File: src/rtl/sysa_pkg.sv
// Shared defaults and state encoding for the systolic-array sequencer.
package sysa_pkg;

  localparam int unsigned NDef  = 4;
  localparam int unsigned DwDef = 8;
  localparam int unsigned AwDef = 16;

  typedef enum logic [2:0] {
    StIdle  = 3'd0,
    StLoad  = 3'd1,
    StFeed  = 3'd2,
    StDrain = 3'd3,
    StDone  = 3'd4
  } state_e;

endpackage

File: src/rtl/sysa_dly.sv
// Enable-gated delay line of configurable width and depth; depth 0 is a plain wire.
module sysa_dly #(
  parameter int unsigned Width = 8,
  parameter int unsigned Depth = 1
) (
  input  logic             clk,
  input  logic             rst,
  input  logic             en,
  input  logic [Width-1:0] d,
  output logic [Width-1:0] q
);

  if (Depth == 0) begin : g_wire
    logic unused_ctrl;
    assign unused_ctrl = ^{clk, rst, en};
    assign q = d;
  end else begin : g_pipe
    logic [Width-1:0] pipe_q [Depth];

    always_ff @(posedge clk) begin
      if (rst) begin
        for (int unsigned k = 0; k < Depth; k++) pipe_q[k] <= '0;
      end else if (en) begin
        pipe_q[0] <= d;
        for (int unsigned k = 1; k < Depth; k++) pipe_q[k] <= pipe_q[k-1];
      end
    end

    assign q = pipe_q[Depth-1];
  end

endmodule

File: src/rtl/sysa_ctrl.sv
// Sequencer for a weight-stationary NxN systolic array: weight load, activation skew,
// result de-skew and stream handshakes.
module sysa_ctrl
  import sysa_pkg::*;
#(
  parameter int unsigned N  = NDef,
  parameter int unsigned DW = DwDef,
  parameter int unsigned AW = AwDef
) (
  input  logic              clk,
  input  logic              rst,
  input  logic              start,
  input  logic [7:0]        num_rows,
  output logic              busy,
  output logic              done,
  input  logic              w_valid,
  output logic              w_ready,
  input  logic [N*DW-1:0]   w_data,
  input  logic              a_valid,
  output logic              a_ready,
  input  logic [N*DW-1:0]   a_data,
  output logic              r_valid,
  input  logic              r_ready,
  output logic [N*AW-1:0]   r_data,
  output logic              arr_clr,
  output logic              arr_en,
  output logic [N*N*DW-1:0] arr_w,
  output logic [N*DW-1:0]   arr_left,
  input  logic [N*AW-1:0]   arr_down
);

  localparam int unsigned DcW = $clog2(2 * N) + 1;

  state_e              state_q, state_d;
  logic [7:0]          m_q, vcnt_q, row_q;
  logic [DcW-1:0]      dcnt_q;
  logic [2*N-1:0]      tok_q;
  logic                r_valid_q, arr_clr_q;
  logic [N*AW-1:0]     r_data_q;
  logic [N*N*DW-1:0]   arr_w_q;

  logic                stall, adv, a_fire, w_fire, job_start;
  logic [N*DW-1:0]     skew_in;
  logic [N*AW-1:0]     deskew_out;

  // A result sitting unaccepted freezes the whole pipeline, PEs included.
  assign stall     = r_valid_q && !r_ready;
  assign adv       = !stall && (state_q == StDrain || (state_q == StFeed && a_valid));
  assign a_fire    = adv && (state_q == StFeed);
  assign w_fire    = (state_q == StLoad) && w_valid;
  assign job_start = (state_q == StIdle) && start;
  assign skew_in   = (state_q == StFeed) ? a_data : '0;

  always_comb begin
    state_d = state_q;
    case (state_q)
      StIdle:  if (start) state_d = StLoad;
      StLoad:  if (w_fire && row_q == 8'(N - 1)) state_d = (m_q == 8'd0) ? StDone : StFeed;
      StFeed:  if (a_fire && (vcnt_q + 8'd1) == m_q) state_d = StDrain;
      StDrain: if (adv && dcnt_q == DcW'(2 * N - 1)) state_d = StDone;
      StDone:  state_d = StIdle;
      default: state_d = StIdle;
    endcase
  end

  always_ff @(posedge clk) begin
    if (rst) begin
      state_q   <= StIdle;
      m_q       <= '0;
      vcnt_q    <= '0;
      row_q     <= '0;
      dcnt_q    <= '0;
      tok_q     <= '0;
      r_valid_q <= 1'b0;
      r_data_q  <= '0;
      arr_w_q   <= '0;
      arr_clr_q <= 1'b0;
    end else begin
      state_q   <= state_d;
      arr_clr_q <= job_start;
      if (job_start) begin
        m_q    <= num_rows;
        row_q  <= '0;
        vcnt_q <= '0;
        dcnt_q <= '0;
      end
      if (w_fire) begin
        for (int unsigned r = 0; r < N; r++) begin
          if (row_q == 8'(r)) arr_w_q[r*N*DW +: N*DW] <= w_data;
        end
        row_q <= row_q + 8'd1;
      end
      if (a_fire) vcnt_q <= vcnt_q + 8'd1;
      if (adv && state_q == StDrain) dcnt_q <= dcnt_q + 1'b1;
      if (adv) begin
        tok_q     <= {tok_q[2*N-2:0], a_fire};
        r_valid_q <= tok_q[2*N-1];
        r_data_q  <= deskew_out;
      end else if (r_ready) begin
        r_valid_q <= 1'b0;
      end
    end
  end

  for (genvar i = 0; i < N; i++) begin : g_skew
    sysa_dly #(
      .Width(DW),
      .Depth(i + 1)
    ) u_skew (
      .clk(clk),
      .rst(rst),
      .en (adv),
      .d  (skew_in[i*DW +: DW]),
      .q  (arr_left[i*DW +: DW])
    );
  end

  for (genvar j = 0; j < N; j++) begin : g_deskew
    sysa_dly #(
      .Width(AW),
      .Depth(N - 1 - j)
    ) u_deskew (
      .clk(clk),
      .rst(rst),
      .en (adv),
      .d  (arr_down[j*AW +: AW]),
      .q  (deskew_out[j*AW +: AW])
    );
  end

  assign busy    = (state_q != StIdle);
  assign done    = (state_q == StDone);
  assign w_ready = (state_q == StLoad);
  assign a_ready = (state_q == StFeed) && !stall;
  assign r_valid = r_valid_q;
  assign r_data  = r_data_q;
  assign arr_clr = arr_clr_q;
  assign arr_en  = adv;
  assign arr_w   = arr_w_q;

endmodule

File: config.mk
export PLATFORM = asap7
export DESIGN_NAME = sysa_ctrl
export DESIGN_NICKNAME = d
export VERILOG_FILES = /design/src/rtl/sysa_pkg.sv /design/src/rtl/sysa_dly.sv /design/src/rtl/sysa_ctrl.sv
export SDC_FILE = /design/constraint.sdc
export NUM_CORES = 1
export LEC_CHECK = 0
export ABC_AREA = 1
export BUFFER_PORTS_ARGS = -buffer_cell BUFx2_ASAP7_75t_R
export CAP_MARGIN = 20
export CORE_MARGIN = 2
export CORE_UTILIZATION = 45
export CORNER = BC
export DETAILED_ROUTE_END_ITERATION = 6
export PLACE_DENSITY = 0.69
export SYNTH_ARGS = -nofsm -noshare
export SYNTH_HDL_FRONTEND = slang
export SYNTH_SLANG_ARGS = --single-unit
File: constraint.sdc
# times in ps, capacitances in fF
create_clock -name clk -period 635 [get_ports clk]
set_input_delay 127 -clock clk [delete_from_list [all_inputs] [get_ports clk]]
set_output_delay 127 -clock clk [all_outputs]
set_load 5 [all_outputs]
==> results of run 1 <==
sequential cells by signal, indices dropped and copies added, names as in the netlist:
name,cells
dcnt_q,4
arr_w,128
state_q,3
r_valid,1
g_deskew.u_deskew.g_pipe.pipe_q,96
tok_q,8
m_q,8
row_q,8
g_skew.u_skew.g_pipe.pipe_q,80
vcnt_q,8
r_data,64
arr_clr,1
final cells by class:
| type | instances | area, sq um | area share (%) |
|---|---|---|---|
| clock inverters | 6 | 0.831 | 0.323 |
| repair buffers | 379 | 28.0 | 10.9 |
| inverters | 422 | 18.6 | 7.23 |
| clock buffers | 33 | 8.33 | 3.23 |
| multi-input cells | 662 | 77.7 | 30.2 |
| well taps | 164 | 4.78 | 1.86 |
| flip-flops and latches | 409 | 119 | 46.3 |
metal layers:
metal	part of all wire, %	wire, um	GRT usage, %	up-vias
M6	0	0	0	4
M7	0	0	0	-
M1	-	-	-	5792
M5	6.2	315	2.97	4
M3	43	2190	15.3	881
M2	37	1890	17.8	7723
M4	14	693	4.81	235
Yosys cell counts (all sizes together) (4+ instances only):
cell type / n / area share, %
AO32: 43 / 2.2
OR4: 5 / 0.22
AOI21: 8 / 0.41
BUF: 129 / 5.7
AND3: 8 / 0.41
OA21: 76 / 3.4
AND2: 15 / 0.57
NAND2: 119 / 4.6
AO21: 6 / 0.23
OAI21: 13 / 0.66
NOR2: 26 / 1.1
NAND3: 5 / 0.41
DFFHQN: 409 / 52
INV: 422 / 8.1
OA211: 105 / 5.4
XOR2: 5 / 0.36
NOR3: 4 / 0.28
AO22: 216 / 13
per-stage QoR:
stage / utilization (%) / cells
finish: 51.8 / 2075
global route: 51.8 / 2075
CTS: 51.8 / 2075
detailed placement: 49.9 / 2036
global placement: 49.9 / 2036
floorplan: - / 1622
critical path, stage by stage (launching register included):
cell and delay, ps:
DFFHQNx1 56, NAND2x2 25, NOR2x2 17, NAND3x2 23
INVx3 12, NOR2x2 35, INVx2 13, BUFx2 23
logic make-up after synthesis:
family / count (synthesis) / share of synthesized area, %
buffers and inverters: 551 / 13.8
AO/OA/AOI/OAI: 469 / 25.7
flip-flops: 409 / 52.2
AND/OR/NAND/NOR: 187 / 7.89
XOR/XNOR: 6 / 0.428
final timing paths:
check / start / end / slack, ps / cells after the start
max reg2reg: state_q[0] / r_data[48] / 277 / 8
max: state_q[0] / arr_en / 225 / 7
min reg2reg: row_q[7] / row_q[7] / 38 / 1
min: row_q[7] / row_q[7] / 38 / 1
power by group:
group	internal [mW]	switching (mW)	leakage [nW]
Combinational	0.183	0.276	85.3
Clock	0.372	0.346	8.68
Sequential	1.09	0.0403	67.4
==> run summary, run 1 <==
status: complete, no violations
CTS Hold Bufs: 0
HP Class: reg -> reg
Leakage: 161 nW
Cell Pwr Density: 8970 mW/mm^2
maximum vdd drop: 3740 uV
fillers: 2,425
Synth cell types: 35
Slew Limit Fails: 0
Setup CP Type: reg -> out
worst endpoint data arrival time: 283 ps
synthesized area: 228 sq um
Clock Latency Late Sink: 72 ps
vias in the first global route: 13,387
final net count: 2,038
post-synthesis async set-or-reset flop share: 0%
Root Buffer: BUFx8
I/O Buffers: 372
Initial Util: 45.9%
Worst-Margin Slew: 286 ps
CP startpoint kind: register
post-layout min period: 410 ps
FMAX: 2440 MHz
syn_nets: 1,764
DIE HEIGHT: 26.5 um
final hold vios: 0
I/O Pins: 373
RSZ-0062 raised after global routing: no
Wirelength per Cell: 2.45 um
slew margin rel.: 10.7%
first-pass GRT wire length: 7.53 mm
CTS Sinks: 409
setup bufs post-CTS: 0
CTS buffer count: 22
Worst EP required: 508 ps
Place WS: 220 ps
Seq cells post-synth: 409
Synth Instances: 1,622
Final Instance Area: 257 sq um
final WL: 5.09 mm
total of max-cap violations: 0
Synth Warn #: 2
Power, Total: 2.31 mW
DRC: 0
Max Fanout on Critical Path: 34
CTS-repair resized insts: 0
ratio of final minimum period to clock period: 64.6%
1st-iter DRT viols: 385
Die W: 26.5 um
drt pass-1 iters: 4
Total GRT Usage: 8.28%
post-route setup TNS: 0 ps
CTS tree: done
layout cell share with drive strength beyond 1: 40.7%
DPL Wire Length: 3.73 mm
Mapped Avg Cell Area: 0.141 sq um
sequential area share after synthesis: 52.2%
clock transition at the registers of the reported paths: 15 ps
largest net degree at the start of global routing: 189
PnR worst setup slack: 225 ps
Final Skew: 8.14 ps
synth-to-layout area growth: 12.7%
core area: 497 sq um
Primary FF master, synth: DFFHQNx1
commonest non-fill, non-tap cell in the layout: INVx1
total gr overflow: 0
DR vias/cell: 7.05
site row count: 82
DRT antenna net count: 0
CP endpoint kind: output port
hold_ws: 37.8 ps
Final setup violation count: 0
number of diodes: 0
full die area: 704 sq um
clk buf depth: 3
most frequent cells in the layout: 415 x INVx1, 409 x DFFHQNx1, 375 x BUFx2
Placer Congestion: 0.567
vias post-DR: 14,639
H-tree levels: 1
Cell Area, Placed: 248 sq um
Note: power is estimated with default switching activity, not from simulation.
==> run 2: changes to the inputs <==
--- a/config.mk
+++ b/config.mk
@@ -5,14 +5,14 @@
 export SDC_FILE = /design/constraint.sdc
 export NUM_CORES = 1
 export LEC_CHECK = 0
-export ABC_AREA = 1
+export ABC_AREA = 0
 export BUFFER_PORTS_ARGS = -buffer_cell BUFx2_ASAP7_75t_R
 export CAP_MARGIN = 20
 export CORE_MARGIN = 2
 export CORE_UTILIZATION = 45
 export CORNER = BC
 export DETAILED_ROUTE_END_ITERATION = 6
-export PLACE_DENSITY = 0.69
+export PLACE_DENSITY = 0.71
 export SYNTH_ARGS = -nofsm -noshare
 export SYNTH_HDL_FRONTEND = slang
 export SYNTH_SLANG_ARGS = --single-unit
==> constraint.sdc (replaced) <==
# times in ps, capacitances in fF
create_clock -name clk -period 370 [get_ports clk]
set_input_delay 74 -clock clk [delete_from_list [all_inputs] [get_ports clk]]
set_output_delay 74 -clock clk [all_outputs]
set_load 5 [all_outputs]
==> run 2 against run 1 <==
Count of clock-buffer cells in the layout unchanged. Wire length up 2.3%. First-iteration DRC count up 35%. Design area up 4.9%. Critical path depth down 2. Area after synthesis up 4.6%. Hold slack worse by 27 ps. Critical path type unchanged. Largest cell class unchanged. Largest power group unchanged.
==> run summary, run 2 <==
hold endpoint: g_skew[2].u_skew.g_pipe.pipe_q[0][3]
Synth Instances: 1,782
FMAX: 2960 MHz
Post-synth top cells: 409 x DFFHQNx1, 354 x OA211x2, 333 x NAND2x1, 319 x INVx1, 130 x BUFx2
total of max-cap violations: 0
max reg flops: 128
site row count: 84
DIE HEIGHT: 27.0 um
final WL: 5.21 mm
CTS Sinks: 409
Root Buffer: BUFx8
Worst EP required: 296 ps
core area: 521 sq um
RSZ-0062 raised after global routing: no
post-route setup TNS: 0 ps
Initial Util: 45.9%
Final Skew: 11.6 ps
Total GRT Usage: 8.16%
Worst R2R End: r_data[63]
Reg2Reg Setup Slack: 62 ps
clock transition at the registers of the reported paths: 20 ps
CP startpoint: state_q[1]
post-synthesis async set-or-reset flop share: 0%
CP endpoint kind: output port
Leakage: 181 nW
post-layout min period: 337 ps
largest cells by area after synthesis: DFFHQNx1 50%, OA211x2 17%, NAND2x1 12%
top-count cell post-synth: DFFHQNx1
Final setup violation count: 0
drt pass-1 iters: 5
Max Fanout on Critical Path: 8
worst endpoint data arrival time: 263 ps
Wirelength per Cell: 2.34 um
CTS buffer count: 21
Hold Path Origin: a_data[19]
HP Class: in -> reg
synth-to-layout area growth: 13.0%
H-tree levels: 1
syn_nets: 1,924
top cell type by total area after synthesis: DFFHQNx1
slew margin rel.: 38.9%
Synth cell types: 33
CTS tree: done
area share of the largest cell type after synthesis: 49.9%
worst reg2reg path depth: 6
1st-iter DRT viols: 519
status: complete, no violations
number of diodes: 0
Power, Total: 4.50 mW
DRT antenna net count: 0
first-pass GRT wire length: 7.91 mm
commonest non-fill, non-tap cell in the layout: DFFHQNx1
Primary FF master, synth: DFFHQNx1
final hold vios: 0
vias in the first global route: 14,420
Seq cells post-synth: 409
ratio of final minimum period to clock period: 91.2%
maximum vdd drop: 5700 uV
Placer Congestion: 0.562
DR vias/cell: 7.24
CTS-repair resized insts: 0
Cell Pwr Density: 16,700 mW/mm^2
Mapped Avg Cell Area: 0.134 sq um
setup bufs post-CTS: 0
DRC: 0
CTS Hold Bufs: 0
largest net degree at the start of global routing: 88
synthesized area: 239 sq um
most frequent cells in the layout: 409 x DFFHQNx1, 375 x BUFx2, 354 x OA211x2
PnR worst setup slack: 32.5 ps
Place WS: 76.9 ps
Setup CP Type: reg -> out
sequential area share after synthesis: 49.9%
I/O Pins: 373
I/O Buffers: 372
Worst-Margin Slew: 196 ps
Clock Latency Late Sink: 75 ps
DPL Wire Length: 3.82 mm
total gr overflow: 0
full die area: 732 sq um
CP startpoint kind: register
layout cell share with drive strength beyond 1: 42.3%
worst r2r src: state_q[1]
final net count: 2,187
Slew Limit Fails: 0
clk buf depth: 3
Hold Path Cell Cnt: 2
Synth Warn #: 2
vias post-DR: 16,130
Die W: 27.0 um
-- run 2: through the flow --
| stage | hold WS (ps) | utilization [%] | cell area, sq um | instances |
|---|---|---|---|---|
| floorplan | 43.7 | - | 239 | 1782 |
| global placement | 44.6 | 50.1 | 261 | 2190 |
| detailed placement | 44.9 | 50.1 | 261 | 2190 |
| CTS | 8.54 | 51.9 | 270 | 2228 |
| global route | 7.79 | 51.9 | 270 | 2228 |
| finish | 11.0 | 51.9 | 270 | 2228 |
-- run 2: cell type report --
| type | count | area, sq um |
|---|---|---|
| tap | 168 | 4.90 |
| fill | 2500 | 250 |
| clock buffer | 33 | 8.56 |
| clock inverter | 5 | 0.510 |
| inverter | 321 | 14.1 |
| multi-input combinational | 890 | 92.0 |
| timing repair buffer | 402 | 30.7 |
| sequential | 409 | 119 |
-- run 2: power by group --
part           internal (mW)  leakage [nW]  total (mW)  switching (mW)
sequential              2.04          67.2        2.16           0.122
clock                  0.657          8.81        1.24           0.587
combinational          0.487           105        1.09           0.606
total                   3.18           181        4.50            1.31
-- run 2: worst max path at each step --
stage	to	slack [ps]
floorplan	arr_en	100
global placement	g_deskew[1].u_deskew.g_pipe.pipe_q[0][4]	73
detailed placement	g_deskew[1].u_deskew.g_pipe.pipe_q[0][5]	77
CTS	arr_en	29
global route	arr_en	21
finish	arr_en	33
-- run 2: cell families (layout without fill, tap and decap cells) --
kind of cell | Yosys count | count (layout) | synth area share (%)
xor gates and xnor gates | 10 | 10 | 0.671
buffers and inverters | 483 | 761 | 11.7
and+or+nand+nor | 445 | 445 | 16.6
AOI/OAI and AO/OA | 435 | 435 | 21.2
DFF | 409 | 409 | 49.9
-- run 2: routing by layer --
| layer | global-route usage (%) | up-vias | wire length, um |
|---|---|---|---|
| M1 | - | 6348 | - |
| M2 | 18.6 | 8498 | 2010 |
| M3 | 14.8 | 1027 | 2230 |
| M6 | 0 | 2 | 0 |
| M5 | 2.32 | 6 | 269 |
| M7 | 0 | - | 0 |
| M4 | 4.36 | 249 | 691 |
-- run 2: critical path, cell delays in order (launching register included) --
cell      delay, ps
DFFHQNx1         59
INVx2            24
AND3x1           27
OAI21x1          28
INVx5            17
BUFx2            23
==> run 3: changes to the inputs <==
--- a/config.mk
+++ b/config.mk
@@ -5,7 +5,7 @@
 export SDC_FILE = /design/constraint.sdc
 export NUM_CORES = 1
 export LEC_CHECK = 0
-export ABC_AREA = 0
+export ABC_AREA = 1
 export BUFFER_PORTS_ARGS = -buffer_cell BUFx2_ASAP7_75t_R
 export CAP_MARGIN = 20
 export CORE_MARGIN = 2
==> run 3 against run 2 <==
Final cell count fell by 6.4%. Hold slack worse by 0.69 ps. Core utilization rose by 0.25 points. Critical endpoint unchanged.
==> run summary, run 3 (synthesized netlist as in run 1, its figures left out) <==
status: complete, no violations
Power, Total: 3.98 mW
clk buf depth: 3
post-layout min period: 331 ps
Worst EP required: 296 ps
Worst-Margin Slew: 180 ps
final hold vios: 0
worst endpoint data arrival time: 257 ps
layout cell share with drive strength beyond 1: 41.1%
CP endpoint kind: output port
RSZ-0062 raised after global routing: no
HP Class: in -> reg
Placed Cells: 2,048
I/O Pins: 373
Clock Latency Late Sink: 75 ps
DR vias/cell: 7.03
total of max-cap violations: 0
largest net degree at the start of global routing: 87
final net count: 2,050
CTS Hold Bufs: 0
slew margin rel.: 43.8%
CTS tree: done
Seq. cell area: 119 sq um
CTS-repair resized insts: 0
vias post-DR: 14,674
number of diodes: 0
Wirelength per Cell: 2.45 um
H-tree levels: 1
Final Instance Area: 259 sq um
full die area: 704 sq um
post-route setup TNS: 0 ps
1st-iter DRT viols: 356
hold_ws: 10.3 ps
Die W: 26.5 um
CTS buffer count: 22
fillers: 2,383
Cell Pwr Density: 15,400 mW/mm^2
max reg flops: 128
DRC: 0
setup bufs post-CTS: 0
Max Fanout on Critical Path: 10
CTS Sinks: 409
DRT antenna net count: 0
clock transition at the registers of the reported paths: 18 ps
PnR worst setup slack: 39.0 ps
DPL Wire Length: 3.85 mm
final WL: 5.12 mm
commonest non-fill, non-tap cell in the layout: INVx1
Slew Limit Fails: 0
Final Skew: 10.3 ps
Place WS: 71.8 ps
area of the multi-input gates: 77.7 sq um
site row count: 82
final core utilization: 52.1%
Placer Congestion: 0.574
most frequent cells in the layout: 415 x INVx1, 409 x DFFHQNx1, 375 x BUFx2
core area: 497 sq um
vias in the first global route: 13,446
total gr overflow: 0
drt pass-1 iters: 4
Root Buffer: BUFx8
FMAX: 3020 MHz
Finished Layout Cells: 2,086
I/O Buffers: 372
Cell Area, Placed: 250 sq um
ratio of final minimum period to clock period: 89.4%
Setup CP Type: reg -> out
Leakage: 163 nW
Final setup violation count: 0
CP startpoint kind: register
synth-to-layout area growth: 13.5%
Total GRT Usage: 8.38%
first-pass GRT wire length: 7.61 mm
Initial Util: 45.9%
maximum vdd drop: 5680 uV
DIE HEIGHT: 26.5 um
==> run 3: cell count changes in the layout (fill, tap and decap cells not counted), sizes merged, moves of 9 or more <==
cell   before  now
OA211     354  105
AO22        0  216
NAND2     334  119
INV       326  425
OA21        9   76
OR2        40    0
OR3        16    0
NOR2       11   26
BUF       435  423
AO32       34   43
==> run 3: final timing paths <==
| path | depth (start not counted) | to | from | slack, ps |
|---|---|---|---|---|
| setup / recovery | 7 | arr_en | state_q[0] | 39 |
| hold / removal | 2 | g_deskew[0].u_deskew.g_pipe.pipe_q[0][12] | arr_down[12] | 10 |
| setup reg to reg | 8 | g_deskew[2].u_deskew.g_pipe.pipe_q[0][11] | state_q[0] | 72 |
| hold reg to reg | 2 | g_skew[3].u_skew.g_pipe.pipe_q[0][23] | g_skew[3].u_skew.g_pipe.pipe_q[0][15] | 35 |
==> run 3: worst max-delay path, stage by stage (launching register included) <==
cell	delay [ps]
DFFHQNx1	56
NAND2x2	24
NOR2x2	16
NAND3x2	23
INVx3	12
NOR2x2	19
INVx2	11
BUFx2	21
==> run 3: per-layer routing <==
metal | share of wire [%] | wire length, um | vias to the layer above | global-route usage [%]
M6 | 0 | 0 | 4 | 0
M4 | 14 | 700 | 255 | 5.05
M1 | - | - | 5814 | -
M2 | 38 | 1940 | 7728 | 18.3
M3 | 42 | 2130 | 869 | 14.8
M7 | 0.098 | 5 | - | 0
M5 | 6.9 | 352 | 4 | 3.42
==> run 3: report_power, final <==
part           switching, mW  total [mW]  leakage, nW  internal, mW
Clock                  0.599        1.25         8.91         0.652
Combinational          0.476       0.786         86.9         0.309
Sequential            0.0687        1.94         67.4          1.88
Total                   1.14        3.98          163          2.84
==> run 3: area by class of cell <==
cell class	instances	area share [%]
timing repair buffer	391	11.3
tap	164	1.84
multi-input combinational	662	30.0
sequential	409	46.0
clock inverter	6	0.517
inverter	422	7.18
clock buffer	32	3.24
